The PDK used here is ASAP7 with modified .lib files: the timing, capacitance and power values were changed, while the .lef, .gds and wire RC files are unchanged. All results below are for the modified .lib, and differ from what the original PDK gives.

===== src/rtl/dic_tx_fmt.sv =====
// dic_tx_fmt -- formats the current MM:SS time as an ASCII line for a UART.
//
// A one-cycle trig snapshots the four BCD digits, their visibility masks and
// (optionally) the alarm flag, then offers the frame one byte at a time on a
// valid/ready handshake:
//   MT MO SEP ST SO [AL] CR [LF]
// A trig that arrives while a frame is in progress is remembered in a single
// pending flag. The follow-up frame starts directly after the last byte, with
// no IDLE cycle in between.
//
// Optional feature macro: DIC_TX_ALARM_FLAG_EN
//   defined   -> an AL byte follows SO: '@' if the snapshotted alarm_en=1,
//                otherwise a space
//   undefined -> no AL byte, and alarm_en is ignored
//
// Ports:
//   clk                         clock, rising edge
//   rst                         synchronous active-high reset
//   trig                        one-cycle request to transmit the time
//   dMtens/dMones/dStens/dSones BCD digits (4 bits each)
//   dspMtens..dspSones          digit visible masks (0 -> space)
//   alarm_en                    alarm armed indicator
//   tx_rdy                      downstream can accept a byte
//   tx_data                     ASCII byte offered (8'h00 when idle)
//   tx_valid                    tx_data is valid
//   busy                        a frame is in progress
//
// State table:
//   IDLE | no frame in progress, tx_valid=0
//   MT   | offering the minutes tens digit
//   MO   | offering the minutes ones digit
//   SEP  | offering the separator character
//   ST   | offering the seconds tens digit
//   SO   | offering the seconds ones digit
//   AL   | offering the alarm flag (only with DIC_TX_ALARM_FLAG_EN)
//   CR   | offering carriage return
//   LF   | offering line feed (only when EOL_LF=1)
module dic_tx_fmt #(
  parameter logic [7:0] SEP_CHAR = 8'h3A,
  parameter int         EOL_LF   = 1
) (
  input  logic       clk,
  input  logic       rst,
  input  logic       trig,
  input  logic [3:0] dMtens,
  input  logic [3:0] dMones,
  input  logic [3:0] dStens,
  input  logic [3:0] dSones,
  input  logic       dspMtens,
  input  logic       dspMones,
  input  logic       dspStens,
  input  logic       dspSones,
  input  logic       alarm_en,
  input  logic       tx_rdy,
  output logic [7:0] tx_data,
  output logic       tx_valid,
  output logic       busy
);

  typedef enum logic [3:0] {
    IDLE,
    MT,
    MO,
    SEP,
    ST,
    SO,
`ifdef DIC_TX_ALARM_FLAG_EN
    AL,
`endif
    CR,
    LF
  } state_t;

  state_t     state;
  logic       pending;
  logic [3:0] snapMo, snapSt, snapSo;
  logic       visMo, visSt, visSo;
`ifdef DIC_TX_ALARM_FLAG_EN
  logic       snapAlarm;
`else
  logic       unusedAlarm;
  assign unusedAlarm = alarm_en;
`endif

  function automatic logic [7:0] digitChar(input logic [3:0] d, input logic vis);
    if (!vis)
      digitChar = 8'h20;
    else if (d > 4'd9)
      digitChar = 8'h3F;
    else
      digitChar = 8'h30 + {4'h0, d};
  endfunction

  logic xfer;
  logic lastByte;
  logic startFrame;

  assign xfer     = tx_valid && tx_rdy;
  assign lastByte = (state == LF) || ((state == CR) && (EOL_LF == 0));
  // A new frame starts from IDLE on trig, or back-to-back after the last
  // byte when a request is pending or arrives on that very cycle.
  assign startFrame = ((state == IDLE) && trig) ||
                      (xfer && lastByte && (pending || trig));

  always_ff @(posedge clk) begin
    if (rst) begin
      state    <= IDLE;
      pending  <= 1'b0;
      snapMo   <= 4'h0;
      snapSt   <= 4'h0;
      snapSo   <= 4'h0;
      visMo    <= 1'b0;
      visSt    <= 1'b0;
      visSo    <= 1'b0;
`ifdef DIC_TX_ALARM_FLAG_EN
      snapAlarm <= 1'b0;
`endif
      tx_data  <= 8'h00;
      tx_valid <= 1'b0;
      busy     <= 1'b0;
    end else if (startFrame) begin
      // The minutes tens digit goes out immediately, so it needs no snapshot.
      snapMo   <= dMones;
      snapSt   <= dStens;
      snapSo   <= dSones;
      visMo    <= dspMones;
      visSt    <= dspStens;
      visSo    <= dspSones;
`ifdef DIC_TX_ALARM_FLAG_EN
      snapAlarm <= alarm_en;
`endif
      pending  <= 1'b0;
      state    <= MT;
      tx_data  <= digitChar(dMtens, dspMtens);
      tx_valid <= 1'b1;
      busy     <= 1'b1;
    end else if (state != IDLE) begin
      if (trig)
        pending <= 1'b1;
      if (xfer) begin
        case (state)
          MT: begin
            state   <= MO;
            tx_data <= digitChar(snapMo, visMo);
          end
          MO: begin
            state   <= SEP;
            tx_data <= SEP_CHAR;
          end
          SEP: begin
            state   <= ST;
            tx_data <= digitChar(snapSt, visSt);
          end
          ST: begin
            state   <= SO;
            tx_data <= digitChar(snapSo, visSo);
          end
`ifdef DIC_TX_ALARM_FLAG_EN
          SO: begin
            state   <= AL;
            tx_data <= snapAlarm ? 8'h40 : 8'h20;
          end
          AL: begin
            state   <= CR;
            tx_data <= 8'h0D;
          end
`else
          SO: begin
            state   <= CR;
            tx_data <= 8'h0D;
          end
`endif
          CR: begin
            if (EOL_LF != 0) begin
              state   <= LF;
              tx_data <= 8'h0A;
            end else begin
              state    <= IDLE;
              tx_data  <= 8'h00;
              tx_valid <= 1'b0;
              busy     <= 1'b0;
            end
          end
          default: begin
            state    <= IDLE;
            tx_data  <= 8'h00;
            tx_valid <= 1'b0;
            busy     <= 1'b0;
          end
        endcase
      end
    end
  end

endmodule


===== config.mk =====
export PLATFORM = asap7
export DESIGN_NAME = dic_tx_fmt
export DESIGN_NICKNAME = d
export VERILOG_FILES = /design/src/rtl/dic_tx_fmt.sv
export SDC_FILE = /design/constraint.sdc
export NUM_CORES = 1
export LEC_CHECK = 0
export ABC_AREA = 1
export BUFFER_PORTS_ARGS = -buffer_cell BUFx2_ASAP7_75t_R
export CAP_MARGIN = 0
export CORE_UTILIZATION = 56
export CORNER = WC
export CTS_CLUSTER_DIAMETER = 5
export DETAILED_ROUTE_END_ITERATION = 10
export PLACE_DENSITY = 0.94
export SLEW_MARGIN = 30
export SYNTH_ARGS = -nofsm -noshare
export SYNTH_HDL_FRONTEND = slang
export SYNTH_SLANG_ARGS = --single-unit
export WC_NLDM_LIB_FILES = /design/modified/asap7sc7p5t_AO_RVT_SS_nldm_211120.lib /design/modified/asap7sc7p5t_INVBUF_RVT_SS_nldm_220122.lib /design/modified/asap7sc7p5t_OA_RVT_SS_nldm_211120.lib /design/modified/asap7sc7p5t_SIMPLE_RVT_SS_nldm_211120.lib /design/modified/asap7sc7p5t_SEQ_RVT_SS_nldm_220123.lib

===== constraint.sdc =====
# times in ps, capacitances in fF
create_clock -name clk -period 530 [get_ports clk]
set_input_delay 106 -clock clk [delete_from_list [all_inputs] [get_ports clk]]
set_output_delay 106 -clock clk [all_outputs]
set_load 2 [all_outputs]

===== asap7_excerpts/config.mk =====
# Excerpt of asap7/config.mk
# The design's config.mk overrides what is set with ?=.
export DONT_USE_CELLS          = *x1p*_ASAP7* *xp*_ASAP7*
export DONT_USE_CELLS          += SDF* ICG*
export MIN_ROUTING_LAYER       ?= M2
export MIN_CLK_ROUTING_LAYER   ?= M4
export MAX_ROUTING_LAYER       ?= M7

===== asap7_excerpts/tech.lef =====
# Excerpt of asap7/lef/asap7_tech_1x_201209.lef
LAYER M1
  TYPE ROUTING ;
  DIRECTION VERTICAL ;
  PITCH 0.036 ;
  WIDTH 0.018 ;
END M1
LAYER M2
  TYPE ROUTING ;
  DIRECTION HORIZONTAL ;
  WIDTH 0.018 ;
  PITCH 0.045 0.036 ;
END M2
LAYER M3
  TYPE ROUTING ;
  DIRECTION VERTICAL ;
  PITCH 0.036 ;
  WIDTH 0.018 ;
END M3
LAYER M4
  TYPE ROUTING ;
  DIRECTION HORIZONTAL ;
  PITCH 0.048 ;
  WIDTH 0.024 ;
END M4
LAYER M5
  TYPE ROUTING ;
  DIRECTION VERTICAL ;
  PITCH 0.048 ;
  WIDTH 0.024 ;
END M5
LAYER M6
  TYPE ROUTING ;
  DIRECTION HORIZONTAL ;
  PITCH 0.064 ;
  WIDTH 0.032 ;
END M6
LAYER M7
  TYPE ROUTING ;
  DIRECTION VERTICAL ;
  PITCH 0.064 ;
  WIDTH 0.032 ;
  TYPE ROUTING ;
  DIRECTION VERTICAL ;
END M7
# Excerpt of asap7/lef/asap7sc7p5t_28_R_1x_220121a.lef
SITE asap7sc7p5t
  CLASS CORE ;
  SIZE 0.054 BY 0.270 ;
END asap7sc7p5t

===== asap7_excerpts/setRC.tcl =====
# Excerpt of asap7/setRC.tcl
# Resistance in kohm and capacitance in fF, per um of wire. Final timing uses extracted values instead.
set_layer_rc -layer M2 -resistance 4.62311E-02 -capacitance 1.84542E-01
set_layer_rc -layer M3 -resistance 3.63251E-02 -capacitance 1.53955E-01
set_layer_rc -layer M4 -resistance 2.03083E-02 -capacitance 1.89434E-01
set_layer_rc -layer M5 -resistance 1.93005E-02 -capacitance 1.71593E-01
set_layer_rc -layer M6 -resistance 1.18619E-02 -capacitance 1.76146E-01
set_layer_rc -layer M7 -resistance 1.25311E-02 -capacitance 1.47030E-01
set_wire_rc -signal -resistance 3.23151E-02 -capacitance 1.73323E-01
set_wire_rc -clock -resistance 5.13971E-02 -capacitance 1.44549E-01

===== asap7_excerpts/modified/cells.lib =====
/* modified .lib: these are not the original PDK's values */
/* Excerpt of the modified library that the flow read. Cells: for some kinds of gate, the type with
   the most instances after synthesis of the first run. Some cells of the worst setup path after
   synthesis of the first run are included. Some of that path's arcs have their delay table, with
   only the index points near the path's slews and loads. The other tables are samples, cut to their
   first index points. All files have the units and conditions of the first. Everything else is left
   out. */
/* /design/modified/asap7sc7p5t_AO_RVT_SS_nldm_211120.lib (modified) */
library (asap7sc7p5t_AO_RVT_SS_nldm_211120) {
  delay_model : table_lookup;
  capacitive_load_unit (1,ff);
  leakage_power_unit : "1pW";
  time_unit : "1ps";
  voltage_unit : "1V";
  nom_voltage : 0.63;
  lu_table_template (delay_template_7x7_x1) {
    variable_1 : input_net_transition;
    variable_2 : total_output_net_capacitance;
  }
  cell (AO21x1_ASAP7_75t_R) {
    area : 0.08748;
    leakage_power () {
      value : 574.405;
    }
    pin (Y) {
      direction : output;
      function : "(A1 * A2) + (B)";
      max_capacitance : 46.08;
      timing () {
        related_pin : "A1";
        timing_sense : positive_unate;
        timing_type : combinational;
        cell_rise (delay_template_7x7_x1) {
          index_1 ("5, 10, 20");
          index_2 ("0.72, 1.44, 2.88");
          values ( \
            "25.2663, 30.6428, 40.5484", \
            "26.5593, 31.939, 41.8431", \
            "29.06, 34.4046, 44.312" \
          );
        }
      }
    }
    pin (A1) {
      direction : input;
      capacitance : 0.643132;
    }
    pin (A2) {
      direction : input;
      capacitance : 0.660315;
    }
    pin (B) {
      direction : input;
      capacitance : 0.661426;
    }
  }
}
/* /design/modified/asap7sc7p5t_INVBUF_RVT_SS_nldm_220122.lib (modified) */
library (asap7sc7p5t_INVBUF_RVT_SS_nldm_211120) {
  lu_table_template (delay_template_7x7_x1) {
    variable_1 : input_net_transition;
    variable_2 : total_output_net_capacitance;
  }
  cell (BUFx2_ASAP7_75t_R) {
    area : 0.0729;
    leakage_power () {
      value : 1357.85;
    }
    pin (Y) {
      direction : output;
      function : "A";
      max_capacitance : 92.16;
    }
    pin (A) {
      direction : input;
      capacitance : 0.49637;
    }
  }
  cell (BUFx6f_ASAP7_75t_R) {
    area : 0.1458;
    pin (Y) {
      direction : output;
      function : "A";
      max_capacitance : 184.32;
      timing () {
        related_pin : "A";
        timing_sense : positive_unate;
        timing_type : combinational;
        cell_fall (delay_template_7x7_x1) {
          index_1 ("20, 40, 80");
          index_2 ("5.76, 11.52, 23.04");
          values ( \
            "45.3914, 53.3517, 67.445", \
            "55.1256, 63.0442, 77.0871", \
            "69.7729, 78.1639, 92.5307" \
          );
        }
      }
    }
    pin (A) {
      direction : input;
      capacitance : 1.09686;
    }
  }
  cell (INVx1_ASAP7_75t_R) {
    area : 0.04374;
    leakage_power () {
      value : 332.364;
    }
    pin (Y) {
      direction : output;
      function : "!A";
      max_capacitance : 46.08;
    }
    pin (A) {
      direction : input;
      capacitance : 0.572978;
    }
  }
  cell (INVx2_ASAP7_75t_R) {
    area : 0.05832;
    pin (Y) {
      direction : output;
      function : "!A";
      max_capacitance : 92.16;
      timing () {
        related_pin : "A";
        timing_sense : negative_unate;
        timing_type : combinational;
        cell_rise (delay_template_7x7_x1) {
          index_1 ("20, 40");
          index_2 ("1.44, 2.88, 5.76");
          values ( \
            "15.1515, 20.3581, 30.1021", \
            "20.059, 27.345, 37.9727" \
          );
        }
      }
    }
    pin (A) {
      direction : input;
      capacitance : 1.09827;
    }
  }
}
/* /design/modified/asap7sc7p5t_OA_RVT_SS_nldm_211120.lib (modified) */
library (asap7sc7p5t_OA_RVT_SS_nldm_211120) {
  lu_table_template (delay_template_7x7_x1) {
    variable_1 : input_net_transition;
    variable_2 : total_output_net_capacitance;
  }
  power_lut_template (power_template_7x7_x1) {
    variable_1 : input_transition_time;
    variable_2 : total_output_net_capacitance;
  }
  cell (OA211x2_ASAP7_75t_R) {
    area : 0.11664;
    leakage_power () {
      value : 920.335;
    }
    pin (Y) {
      direction : output;
      function : "(A1 * B * C) + (A2 * B * C)";
      max_capacitance : 92.16;
      internal_power () {
        related_pin : "C";
        when : "(!A1 * A2 * B)";
        rise_power (power_template_7x7_x1) {
          index_1 ("5, 10");
          index_2 ("1.44, 2.88");
          values ( \
            "0.139878, 0.143544", \
            "0.13922, 0.142897" \
          );
        }
      }
    }
    pin (A1) {
      direction : input;
      capacitance : 0.479669;
    }
    pin (A2) {
      direction : input;
      capacitance : 0.510287;
    }
    pin (B) {
      direction : input;
      capacitance : 0.386839;
    }
    pin (C) {
      direction : input;
      capacitance : 0.397665;
    }
  }
  cell (OAI21x1_ASAP7_75t_R) {
    area : 0.11664;
    pin (Y) {
      direction : output;
      function : "(!A1 * !A2) + (!B)";
      max_capacitance : 46.08;
      timing () {
        related_pin : "A2";
        timing_sense : negative_unate;
        timing_type : combinational;
        cell_fall (delay_template_7x7_x1) {
          index_1 ("40, 80");
          index_2 ("1.44, 2.88");
          values ( \
            "16.8195, 22.0426", \
            "21.9337, 28.2351" \
          );
        }
      }
    }
    pin (A1) {
      direction : input;
      capacitance : 1.08993;
    }
    pin (A2) {
      direction : input;
      capacitance : 0.926829;
    }
    pin (B) {
      direction : input;
      capacitance : 1.23761;
    }
  }
}
/* /design/modified/asap7sc7p5t_SIMPLE_RVT_SS_nldm_211120.lib (modified) */
library (asap7sc7p5t_SIMPLE_RVT_SS_nldm_211120) {
  lu_table_template (delay_template_7x7_x1) {
    variable_1 : input_net_transition;
    variable_2 : total_output_net_capacitance;
  }
  power_lut_template (power_template_7x7_x1) {
    variable_1 : input_transition_time;
    variable_2 : total_output_net_capacitance;
  }
  cell (AND2x2_ASAP7_75t_R) {
    area : 0.08748;
    leakage_power () {
      value : 1264.74;
    }
    pin (Y) {
      direction : output;
      function : "(A * B)";
      max_capacitance : 92.16;
    }
    pin (A) {
      direction : input;
      capacitance : 0.487771;
    }
    pin (B) {
      direction : input;
      capacitance : 0.534523;
    }
  }
  cell (AND3x1_ASAP7_75t_R) {
    area : 0.08748;
    pin (Y) {
      direction : output;
      function : "(A * B * C)";
      max_capacitance : 46.08;
      timing () {
        related_pin : "B";
        timing_sense : positive_unate;
        timing_type : combinational;
        cell_rise (delay_template_7x7_x1) {
          index_1 ("20, 40");
          index_2 ("1.44, 2.88, 5.76");
          values ( \
            "38.4801, 47.607, 64.4876", \
            "42.6506, 51.7629, 68.666" \
          );
        }
      }
    }
    pin (A) {
      direction : input;
      capacitance : 0.598048;
    }
    pin (B) {
      direction : input;
      capacitance : 0.557135;
    }
    pin (C) {
      direction : input;
      capacitance : 0.556274;
    }
  }
  cell (NAND2x1_ASAP7_75t_R) {
    area : 0.08748;
    leakage_power () {
      value : 703.731;
    }
    pin (Y) {
      direction : output;
      function : "(!A) + (!B)";
      max_capacitance : 46.08;
      timing () {
        related_pin : "B";
        timing_sense : negative_unate;
        timing_type : combinational;
        cell_rise (delay_template_7x7_x1) {
          index_1 ("10, 20, 40, 80");
          index_2 ("0.72, 1.44");
          values ( \
            "16.6137, 22.5068", \
            "20.8821, 26.5604", \
            "27.4955, 34.9714", \
            "36.62, 46.7815" \
          );
        }
      }
      internal_power () {
        related_pin : "B";
        rise_power (power_template_7x7_x1) {
          index_1 ("5, 10, 20");
          index_2 ("0.72, 1.44");
          values ( \
            "0.207478, 0.213967", \
            "0.198957, 0.207082", \
            "0.19234, 0.196723" \
          );
        }
      }
    }
    pin (A) {
      direction : input;
      capacitance : 0.998891;
    }
    pin (B) {
      direction : input;
      capacitance : 0.9984;
    }
  }
  cell (NOR2x1_ASAP7_75t_R) {
    area : 0.08748;
    leakage_power () {
      value : 865.619;
    }
    pin (Y) {
      direction : output;
      function : "(!A * !B)";
      max_capacitance : 46.08;
      timing () {
        related_pin : "A";
        timing_sense : negative_unate;
        timing_type : combinational;
        cell_rise (delay_template_7x7_x1) {
          index_1 ("5, 10");
          index_2 ("0.72, 1.44, 2.88");
          values ( \
            "12.1319, 16.1775, 24.1803", \
            "13.5518, 17.6274, 25.6632" \
          );
        }
      }
    }
    pin (A) {
      direction : input;
      capacitance : 1.20346;
    }
    pin (B) {
      direction : input;
      capacitance : 1.22324;
    }
  }
  cell (OR3x1_ASAP7_75t_R) {
    area : 0.08748;
    leakage_power () {
      value : 877.27;
    }
    pin (Y) {
      direction : output;
      function : "(A) + (B) + (C)";
      max_capacitance : 46.08;
      timing () {
        related_pin : "A";
        timing_sense : positive_unate;
        timing_type : combinational;
        cell_rise (delay_template_7x7_x1) {
          index_1 ("5, 10");
          index_2 ("0.72, 1.44, 2.88");
          values ( \
            "19.6358, 24.6103, 34.1424", \
            "21.4159, 26.4148, 35.9918" \
          );
        }
      }
    }
    pin (A) {
      direction : input;
      capacitance : 0.587622;
    }
    pin (B) {
      direction : input;
      capacitance : 0.546666;
    }
    pin (C) {
      direction : input;
      capacitance : 0.547224;
    }
  }
  cell (TIELOx1_ASAP7_75t_R) {
    area : 0.04374;
    leakage_power () {
      value : 1.2513;
    }
    pin (L) {
      direction : output;
      function : "0";
    }
  }
  cell (XOR2x2_ASAP7_75t_R) {
    area : 0.16038;
    leakage_power () {
      value : 1184.95;
    }
    pin (Y) {
      direction : output;
      function : "(A * !B) + (!A * B)";
      max_capacitance : 92.16;
      timing () {
        related_pin : "A";
        timing_sense : positive_unate;
        timing_type : combinational;
        when : "!B";
        cell_rise (delay_template_7x7_x1) {
          index_1 ("5, 10, 20");
          index_2 ("1.44, 2.88, 5.76");
          values ( \
            "37.904, 44.91, 56.9812", \
            "39.5754, 46.5664, 58.6291", \
            "42.4545, 49.4453, 61.4885" \
          );
        }
      }
    }
    pin (A) {
      direction : input;
      capacitance : 1.12685;
    }
    pin (B) {
      direction : input;
      capacitance : 1.19854;
    }
  }
}
/* /design/modified/asap7sc7p5t_SEQ_RVT_SS_nldm_220123.lib (modified) */
library (asap7sc7p5t_SEQ_RVT_SS_nldm_220123) {
  lu_table_template (delay_template_7x7) {
    variable_1 : input_net_transition;
    variable_2 : total_output_net_capacitance;
  }
  power_lut_template (passive_power_template_7x1) {
    variable_1 : input_transition_time;
  }
  cell (DFFHQNx1_ASAP7_75t_R) {
    area : 0.2916;
    leakage_power () {
      value : 1385.23;
    }
    pin (QN) {
      direction : output;
      function : "IQN";
      max_capacitance : 46.08;
      timing () {
        related_pin : "CLK";
        timing_sense : non_unate;
        timing_type : rising_edge;
        cell_fall (delay_template_7x7) {
          index_1 ("5, 10");
          index_2 ("0.72, 1.44");
          values ( \
            "70.3222, 78.7965", \
            "72.1713, 80.6413" \
          );
        }
      }
    }
    pin (CLK) {
      direction : input;
      capacitance : 0.384109;
      internal_power () {
        when : "(!D * !QN)";
        fall_power (passive_power_template_7x1) {
          index_1 ("5, 10, 20");
          values ( \
            "0.43325, 0.431231, 0.427298" \
          );
        }
      }
    }
    pin (D) {
      direction : input;
      capacitance : 0.451264;
    }
    ff (IQN,IQNN) {
      clocked_on : "CLK";
      next_state : "!D";
    }
  }
}

Results with the modified .lib:
After elaboration in Yosys (flattened, before gate mapping)
Index checks and enable logic that the tools add are counted.

Bits in registers: 28. Logic and storage cells: 63.

Eq/ne operators: 8. $lt $le $gt $ge: 4. Add/sub/neg operators: 4. Reduce and logical (&&, ||, !) cells: 16. Muxes and demuxes: 20.

Operators with widths (number): $mux 7 (8); $pmux 8 s6 (1); $add 6x4->7 const A (4); $mux 8 (3); $pmux 3 s6 (1); $gt 4x4->1 const B (4); $eq 3x3->1 const B (4); $mux 1 (7); $eq 3x2->1 const B (2); $reduce_and 2->1 (3); $reduce_or 6->1 (1); $logic_and 1x1->1 (4); $logic_not 4->1 (1); $reduce_bool 2->1 (2); $reduce_bool 4->1 (1); $eq 3x1->1 const B (1); $reduce_and 3->1 (1); $logic_or 1x1->1 (2); $ne 2x1->1 const B (1); $reduce_or 2->1 (1).

Logic depth before layout (Yosys ltp)
Gate-level depths: netlist of the first run.

Word-level depth: 7. Depth in mapped cells: 9. Depth with buffers taken out: 8.

Least setup slack after synthesis of the first run
No wires, ideal clock.

Path kind: reg2reg. Start: register state[2]. End: register snapMo[3]. Stages on the path, launching flop included: 9. Required time: 501.6 ps. Arrival time: 370.3 ps. Path buffers: 3. Period minus slack after synthesis: 398.8 ps. Slack: 131.2 ps. Setup time: 28.4 ps. Cell sequence: DFFHQNx1 > BUFx6f > INVx2 > AND3x1 > OAI21x1 > BUFx12f > BUFx12f > NAND2x1 > OA211x2.

Word-level cells in the longest chain between the ends: 4. Elaborated cells between the ends (all ways): 6.

RTL lines: from (decl) (RTL line 74) `state_t state;`; from (signal assigned) (RTL line 107) `state <= IDLE;`; from (signal assigned) (RTL line 133) `state <= MT;`; from (signal assigned) (RTL line 143) `state <= MO;`; $eq 3x3->1 (RTL line 99) `assign lastByte = (state == LF) || ((state == CR) && (EOL_LF == 0));`; $logic_and 1x1->1 (2 in series) (RTL line 103) `(xfer && lastByte && (pending || trig));`; $logic_or 1x1->1 * (RTL line 102) `assign startFrame = ((state == IDLE) && trig) ||`; to (signal assigned) (RTL line 123) `snapMo <= dMones;`; to (decl) (RTL line 76) `logic [3:0] snapMo, snapSt, snapSo;`.

Mark *: on every way between the ends. The rest lies on a longest branch, timed or not. A chain may end at the register's enable or synchronous reset.

Final worst setup path of the first run
Start: register state[2]. End: register snapSt[3].

Word-level cells in the longest chain between the ends: 4. Elaborated cells between the ends (all ways): 6.

RTL lines: $eq 3x3->1 (RTL line 99); $logic_and 1x1->1 (2 in series) (RTL line 103); $logic_or 1x1->1 * (RTL line 102); to (signal assigned) (RTL line 124) `snapSt <= dStens;`; to (decl) (RTL line 76).

Marked as above.

Use of the excerpt's cells after synthesis of the first run
Instances and area: DFFHQNx1 (number 26, area 7.582 µm²); NAND2x1 (number 26, area 2.274 µm²); INVx1 (number 24, area 1.050 µm²); OA211x2 (number 16, area 1.866 µm²); OAI21x1 (number 16, area 1.866 µm²); AND2x2 (number 11, area 0.962 µm²); NOR2x1 (number 11, area 0.962 µm²); AND3x1 (number 10, area 0.875 µm²); AO21x1 (number 9, area 0.787 µm²); BUFx2 (number 5, area 0.364 µm²); BUFx6f (number 3, area 0.437 µm²); OR3x1 (number 2, area 0.175 µm²); XOR2x2 (number 1, area 0.160 µm²); INVx2 (number 1, area 0.058 µm²); TIELOx1 (number 1, area 0.044 µm²); other types (11) (number 26, area 3.674 µm²); all cells (number 188, area 23.138 µm²).

Worst setup path after synthesis of the first run, arc by arc
No wires, ideal clock.

Path kind: reg2reg. Clock arrival at the launching flip-flop: 0.0 ps.

Arcs: DFFHQNx1 (timing arc CLK->QN, edges rise->fall, input transition 0.0 ps, fanout 1, load capacitance 1.10 fF, cell delay 72.9 ps); BUFx6f (timing arc A->Y, edges fall->fall, input transition 36.3 ps, fanout 9, load capacitance 6.86 fF, cell delay 54.8 ps); INVx2 (timing arc A->Y, edges fall->rise, input transition 27.2 ps, fanout 5, load capacitance 3.53 fF, cell delay 25.1 ps); AND3x1 (timing arc B->Y, edges rise->rise, input transition 32.6 ps, fanout 3, load capacitance 2.72 fF, cell delay 49.2 ps); OAI21x1 (timing arc A2->Y, edges rise->fall, input transition 42.1 ps, fanout 1, load capacitance 2.13 fF, cell delay 19.6 ps); BUFx12f (timing arc A->Y, edges fall->fall, input transition 24.9 ps, fanout 10, load capacitance 13.27 fF, cell delay 49.5 ps); BUFx12f (timing arc A->Y, edges fall->fall, input transition 27.7 ps, fanout 10, load capacitance 9.98 fF, cell delay 48.3 ps); NAND2x1 (timing arc B->Y, edges fall->rise, input transition 23.7 ps, fanout 1, load capacitance 0.39 fF, cell delay 19.3 ps); OA211x2 (timing arc B->Y, edges rise->rise, input transition 35.8 ps, fanout 1, load capacitance 0.45 fF, cell delay 31.5 ps).

Arrival time: 370.3 ps. Required time: 501.6 ps. Slack: 131.2 ps.

Results with the modified .lib:
==> results of run 1 <==
registers in the layout, summed over array words and instances, names as in the netlist:
signal and cells:
busy 1, pending 1, snapMo 4, snapSo 4, snapSt 4, state 3
tx_data 6, visMo 1, visSo 1, visSt 1
cells in the mapped netlist, types with 5 or more instances:
cell type	count
AND3x1	10
INVx1	24
OA211x2	16
DFFHQNx1	26
OA21x2	8
AND2x2	11
OAI21x1	16
AOI21x1	5
BUFx2	5
NOR2x1	11
NAND2x1	26
AO21x1	9
logic make-up (layout without fill, tap and decap cells):
group	Yosys count	count (layout)	share of synthesized area [%]
AOI/OAI and AO/OA	58	58	28.2
buffers and inverters	38	63	12.5
other	1	2	0.189
xor gates and xnor gates	1	1	0.693
DFF	26	26	32.8
and+or+nand+nor	64	64	25.6
layout by cell type, fill, tap and decap left out, types with 3 or more instances in the layout:
| cell | count |
|---|---|
| NOR2x1 | 11 |
| BUFx2 | 34 |
| AND3x1 | 10 |
| NAND2x1 | 26 |
| AND2x2 | 11 |
| OAI21x1 | 16 |
| OA211x2 | 16 |
| DFFHQNx1 | 26 |
| AO21x1 | 9 |
| OA21x2 | 8 |
| AOI21x1 | 5 |
| OAI22x1 | 3 |
| INVx1 | 23 |
report_power, final:
group / total [W] / internal (W) / switching (W)
Clock: 0.0000268 / 0.0000149 / 0.0000118
Sequential: 0.0000520 / 0.0000483 / 0.00000362
Combinational: 0.0000290 / 0.0000164 / 0.0000124
worst max path at each step:
| stage | from | endpoint | cells past startpoint |
|---|---|---|---|
| global placement | tx_rdy | snapMo[2]$_SDFFE_PP0P_ | 8 |
| finish | state[2]$_SDFFE_PP0P_ | snapSt[3]$_SDFFE_PP0P_ | 6 |
| global route | state[0]$_SDFFE_PP0P_ | snapSt[3]$_SDFFE_PP0P_ | 6 |
| CTS | state[0]$_SDFFE_PP0P_ | snapSt[3]$_SDFFE_PP0P_ | 6 |
| floorplan | state[2]$_SDFFE_PP0P_ | snapMo[3]$_SDFFE_PP0P_ | 8 |
| detailed placement | tx_rdy | snapSt[3]$_SDFFE_PP0P_ | 8 |
layout make-up:
| cell class | count | area share [%] |
|---|---|---|
| Clock buffer | 4 | 1.53 |
| Inverter | 26 | 4.65 |
| Multi-Input combinational cell | 123 | 49.1 |
| Sequential cell | 26 | 29.5 |
| Tap cell | 46 | 5.22 |
| Tie cell | 2 | 0.340 |
| Timing Repair Buffer | 33 | 9.69 |
per-layer routing:
layer  track usage [%]  share of wire [%]
M2                15.1                 40
M4                3.12                 11
M6                   0                  0
M7                   0                  0
M3                13.0                 46
M5                1.89                2.8
worst register-to-register path, stage by stage (launching register included):
cell and delay [ps]:
DFFHQNx1 146, INVx2 49, AND3x1 57, OAI21x1 33, BUFx6f 79, NAND2x1 37, OA211x2 33
per-stage QoR:
stage	power [W]	hold WS [ps]	util, %	instances	cell area [um^2]
floorplan	0.0000795	89.8	-	189	23.2
global placement	0.0000824	89.8	64.0	256	25.3
detailed placement	0.0000828	90.3	64.0	256	25.3
CTS	0.000109	27.3	65.0	260	25.7
global route	0.000112	19.5	65.0	260	25.7
finish	0.000108	28.1	65.0	260	25.7
==> impl_metrics.json, run 1 <==
{
  "status": "finished clean",
  "ys_types": 26,
  "htreeDepth": 1,
  "worst_pin_slew_ps": 140,
  "ios": 35,
  "core-area_um2": 39.6,
  "cts_tree": "built",
  "worstPathArrival_ps": 535,
  "detail_route.wirelength.m2_um": 141,
  "r2r_start": "state[2]$_SDFFE_PP0P_",
  "cts_setup_buffers": 0,
  "min_period_ps": 450,
  "slew_headroom_pct": 56.4,
  "core.rowCount": 23,
  "netlist_instances": 188,
  "fin_ws_ps": 79.9,
  "avgViaCountPerCell": 5.84,
  "hold_path_class": "primary input to register",
  "finalHoldViolCount": 0,
  "clk_path_buf_depth": 2,
  "post-route-period-util_pct": 84.9,
  "cts-resized-gates": 0,
  "fp.dieW_um": 8.43,
  "cp_max_fo": 27,
  "wl_m4_um": 39,
  "drt-pass1-iter-count": 2,
  "drc": 0,
  "detail-route-antenna-nets": 0,
  "syn_avg_cell_area_um2": 0.123,
  "ys_top_cells_by_area": "DFFHQNx1, NAND2x1, OA211x2, OAI21x1, INVx1",
  "syn_area_um2": 23.1,
  "grt_pass1_wl_um": 614,
  "rsz0062_at_grt": "false",
  "clock.fmax_mhz": 2220,
  "start_util_pct": 58.5,
  "area_growth_pct": 11.2,
  "yosys_warnings": 1,
  "whs_endpoint": "state[0]$_SDFFE_PP0P_",
  "grt_max_degree": 28,
  "multi_input_area_um2": 12.6,
  "numCtsBuffers": 3,
  "crit_type": "register to register",
  "startpoint_type": "register",
  "critPathRequiredTime_ps": 615,
  "synth_top_area_share_pct": 32.8,
  "die_h_um": 8.43,
  "seq_area_frac_synth_pct": 32.8,
  "dr_wl_m3_um": 163,
  "yosysTopAreaCell": "DFFHQNx1",
  "gp_congestion": 0.495,
  "irDropWorstVdd_mv": 2.07,
  "fillers": 215,
  "hp-start": "rst",
  "hold_depth": 2,
  "yosys_register_bits": 26,
  "p_per_area_nw_per_um2": 4190,
  "drv_slew": 0,
  "cpMaxStageDelayCell": "DFFHQNx1",
  "r2r_slack_ps": 80,
  "synthFlopType": "DFFHQNx1",
  "grt_pass1_vias": 1509,
  "fp.dieArea_um2": 71.0,
  "vias": 1519,
  "insertion_delay_ps": 103,
  "slowest_delay_ps": 146,
  "setup_tns_ps": 0,
  "drt-initial-drc-count": 39,
  "grt_overflow": 0,
  "diodes": 0,
  "crit_chain": "INVx2, AND3x1, OAI21x1, BUFx6f, NAND2x1, OA211x2",
  "p_leak_nw": 157,
  "regArea_um2": 7.58,
  "cts.clk_slew.worst_paths_ps": 84,
  "wl_per_cell_um": 1.37,
  "crit_buf_inv": 2,
  "max_cap_viol_count": 0,
  "r2r-end": "snapSt[3]$_SDFFE_PP0P_",
  "pre_cts_slack_ps": 89.6,
  "io_buffers": 31,
  "nNetsFinal": 240,
  "cts-root-buf": "BUFx2",
  "skew_ps": 9.25,
  "track_usage_pct": 6.75,
  "end_kind": "register",
  "crit_family": "flip-flops",
  "cts_hold_buf": 0,
  "setup_viol": 0,
  "async_flop_share_pct": 0,
  "dp_hpwl_um": 275,
  "reg2regPathDepth": 6,
  "drt_wl_total_um": 356,
  "clkSinkCount": 26,
  "drive_gt1_share_pct": 36.9
}
Power figures use the tool's default switching activity.
==> run 2, diff against run 1 <==
--- a/config.mk
+++ b/config.mk
@@ -5,14 +5,14 @@
 export SDC_FILE = /design/constraint.sdc
 export NUM_CORES = 1
 export LEC_CHECK = 0
-export ABC_AREA = 1
+export ABC_AREA = 0
 export BUFFER_PORTS_ARGS = -buffer_cell BUFx2_ASAP7_75t_R
 export CAP_MARGIN = 0
-export CORE_UTILIZATION = 56
+export CORE_UTILIZATION = 50
 export CORNER = WC
 export CTS_CLUSTER_DIAMETER = 5
 export DETAILED_ROUTE_END_ITERATION = 10
-export PLACE_DENSITY = 0.94
+export PLACE_DENSITY = 0.9
 export SLEW_MARGIN = 30
 export SYNTH_ARGS = -nofsm -noshare
 export SYNTH_HDL_FRONTEND = slang
==> constraint.sdc (replaced) <==
# times in ps, capacitances in fF
create_clock -name clk -period 400 [get_ports clk]
set_input_delay 80 -clock clk [delete_from_list [all_inputs] [get_ports clk]]
set_output_delay 80 -clock clk [all_outputs]
set_load 2 [all_outputs]
Results with the modified .lib:
==> impl_metrics.json, run 2 <==
{
  "status": "complete, but fails checks",
  "violations": "negative setup slack",
  "area_growth_pct": 27.7,
  "fp.dieW_um": 8.56,
  "end_kind": "register",
  "clkSinkCount": 26,
  "pre_cts_slack_ps": 6.30,
  "startpoint_type": "register",
  "synthFlopType": "DFFHQNx1",
  "core.rowCount": 23,
  "ios": 35,
  "drt-initial-drc-count": 24,
  "grt_max_degree": 21,
  "avgViaCountPerCell": 6.34,
  "crit_family": "compound AO/OA/AOI/OAI gates",
  "finalHoldViolCount": 0,
  "synth_top_area_share_pct": 35.3,
  "numCtsBuffers": 3,
  "htreeDepth": 1,
  "die_h_um": 8.56,
  "netlist_instances": 166,
  "irDropWorstVdd_mv": 2.27,
  "dr_wl_m3_um": 217,
  "yosys_warnings": 1,
  "synthSimpleGateAreaFrac_pct": 24.4,
  "rsz0062_at_grt": "true",
  "crit_type": "register to register",
  "final_common_cell": "BUFx2",
  "start_util_pct": 53.4,
  "syn_area_um2": 21.5,
  "skew_ps": 8.93,
  "fin_area_um2": 27.5,
  "io_buffers": 31,
  "critPathRequiredTime_ps": 486,
  "async_flop_share_pct": 0,
  "setup_tns_ps": -6.95,
  "p_leak_nw": 181,
  "fp.dieArea_um2": 73.2,
  "wl_per_cell_um": 1.64,
  "cts-root-buf": "BUFx2",
  "hold_path_class": "primary input to register",
  "fin_ws_ps": -2.90,
  "grt_overflow": 0,
  "clock.fmax_mhz": 2480,
  "detail_route.wirelength.m2_um": 174,
  "core-area_um2": 40.2,
  "synth-compound-area-share_pct": 28.0,
  "cts.clk_slew.worst_paths_ps": 86,
  "yosys_register_bits": 26,
  "ys_top_cells_by_area": "DFFHQNx1, OA211x2, NAND2x1, OR3x1, AO21x1",
  "crit_chain": "OR2x2, AO21x1, OA21x2, BUFx12f, NAND2x1, OA211x2",
  "drv_slew": 0,
  "final_util_pct": 68.2,
  "p_per_area_nw_per_um2": 5620,
  "slowest_delay_ps": 123,
  "r2r_slack_ps": -3,
  "ys_types": 30,
  "drt_wl_total_um": 442,
  "place_area_um2": 24.9,
  "slew_headroom_pct": 39.5,
  "track_usage_pct": 6.78,
  "synthAdderAreaFrac_pct": 0,
  "syn_avg_cell_area_um2": 0.129,
  "crit_buf_inv": 1,
  "worst_pin_slew_ps": 193,
  "nNetsFinal": 250,
  "insertion_delay_ps": 105,
  "setup_viol": 4,
  "wl_m4_um": 34,
  "drive_gt1_share_pct": 52.2,
  "min_period_ps": 403,
  "seq_area_frac_synth_pct": 35.3,
  "synthTopCellsByCount": "DFFHQNx1, OA211x2, NAND2x1",
  "detail-route-antenna-nets": 0,
  "synth_comb_area_leader": "compound AO/OA/AOI/OAI gates",
  "worstPathArrival_ps": 489,
  "cp_max_fo": 11,
  "grt_pass1_wl_um": 664,
  "post-route-period-util_pct": 101,
  "synth-xor-area-share_pct": 0.746,
  "synth.most_common_cell": "DFFHQNx1",
  "largest_register_ffs": 6,
  "max_cap_viol_count": 0,
  "regMostFlops": "tx_data",
  "diodes": 0,
  "vias": 1713,
  "cpMaxStageDelayCell": "DFFHQNx1",
  "most-common-layout-cells": "BUFx2, DFFHQNx1, OA211x2, BUFx3, NAND2x1",
  "drc": 0,
  "yosysTopAreaCell": "DFFHQNx1",
  "drt-pass1-iter-count": 4,
  "cts_tree": "built",
  "grt_pass1_vias": 1500,
  "dp_hpwl_um": 298,
  "clk_path_buf_depth": 2,
  "gp_congestion": 0.482
}
-- run 2: layer usage --
layer / vias up / GRT usage (%) / part of all wire (%)
M5: 0 / 1.95 / 3.6
M2: 903 / 15.0 / 39
M3: 81 / 13.3 / 49
M4: 20 / 2.63 / 7.7
M6: 0 / 0 / 0
M1: 709 / - / -
M7: - / 0 / 0
-- run 2: kinds of logic after synthesis --
| logic type | after synthesis |
|---|---|
| XOR/XNOR | 1 |
| other | 1 |
| AND/OR/NAND/NOR | 57 |
| buffers and inverters | 29 |
| flip-flops | 26 |
| AO/OA/AOI/OAI | 52 |
-- run 2: final timing paths --
check / start / end / cells past startpoint
hold reg to reg: tx_data[5]$_SDFFE_PP0P_ / tx_data[5]$_SDFFE_PP0P_ / 1
hold / removal: trig / pending$_SDFFE_PP0P_ / 4
setup / recovery: state[0]$_SDFFE_PP0P_ / snapSo[3]$_SDFFE_PP0P_ / 6
setup reg to reg: state[0]$_SDFFE_PP0P_ / snapSo[3]$_SDFFE_PP0P_ / 6
-- run 2: where the power goes --
part	total, W	switching [W]	internal (W)
Combinational	0.0000489	0.0000183	0.0000305
Sequential	0.0000693	0.00000488	0.0000644
Clock	0.0000360	0.0000162	0.0000198
Total	0.000154	0.0000394	0.000115
-- run 2: area by class of cell --
cell class	count	area [um^2]
flip-flops and latches	26	7.58
fillers	213	12.8
tie cells	2	0.0875
clock buffers	4	0.394
repair buffers	65	5.50
well taps	46	1.34
multi-input cells	112	11.9
inverters	15	0.685
-- run 2: repair_timing --
item | in CTS | in global routing
endpoints found under the setup margin | 10 | 21
hold endpoints to repair | 0 | 14
gates cloned | 0 | 2
hold buffers | 0 | 14
pin swaps | 0 | 1
setup buffers | 3 | 3
resized for setup | 4 | 5
-- run 2: tightest hold or removal path, delay by kind of cell --
kind | cells | cell delay (ps)
AND/OR/NAND/NOR | 2 | 41
buffers and inverters | 1 | 36
AO/OA/AOI/OAI | 1 | 14
-- run 2: per-stage QoR --
step | std cells | power (W) | hold WS, ps
6_report | 270 | 0.000154 | 29.1
5_1_grt | 270 | 0.000159 | 24.1
4_1_cts | 251 | 0.000149 | 2.98
3_5_place_dp | 244 | 0.000112 | 90.1
3_3_place_gp | 244 | 0.000112 | 89.8
2_1_floorplan | 167 | 0.000106 | 86.6
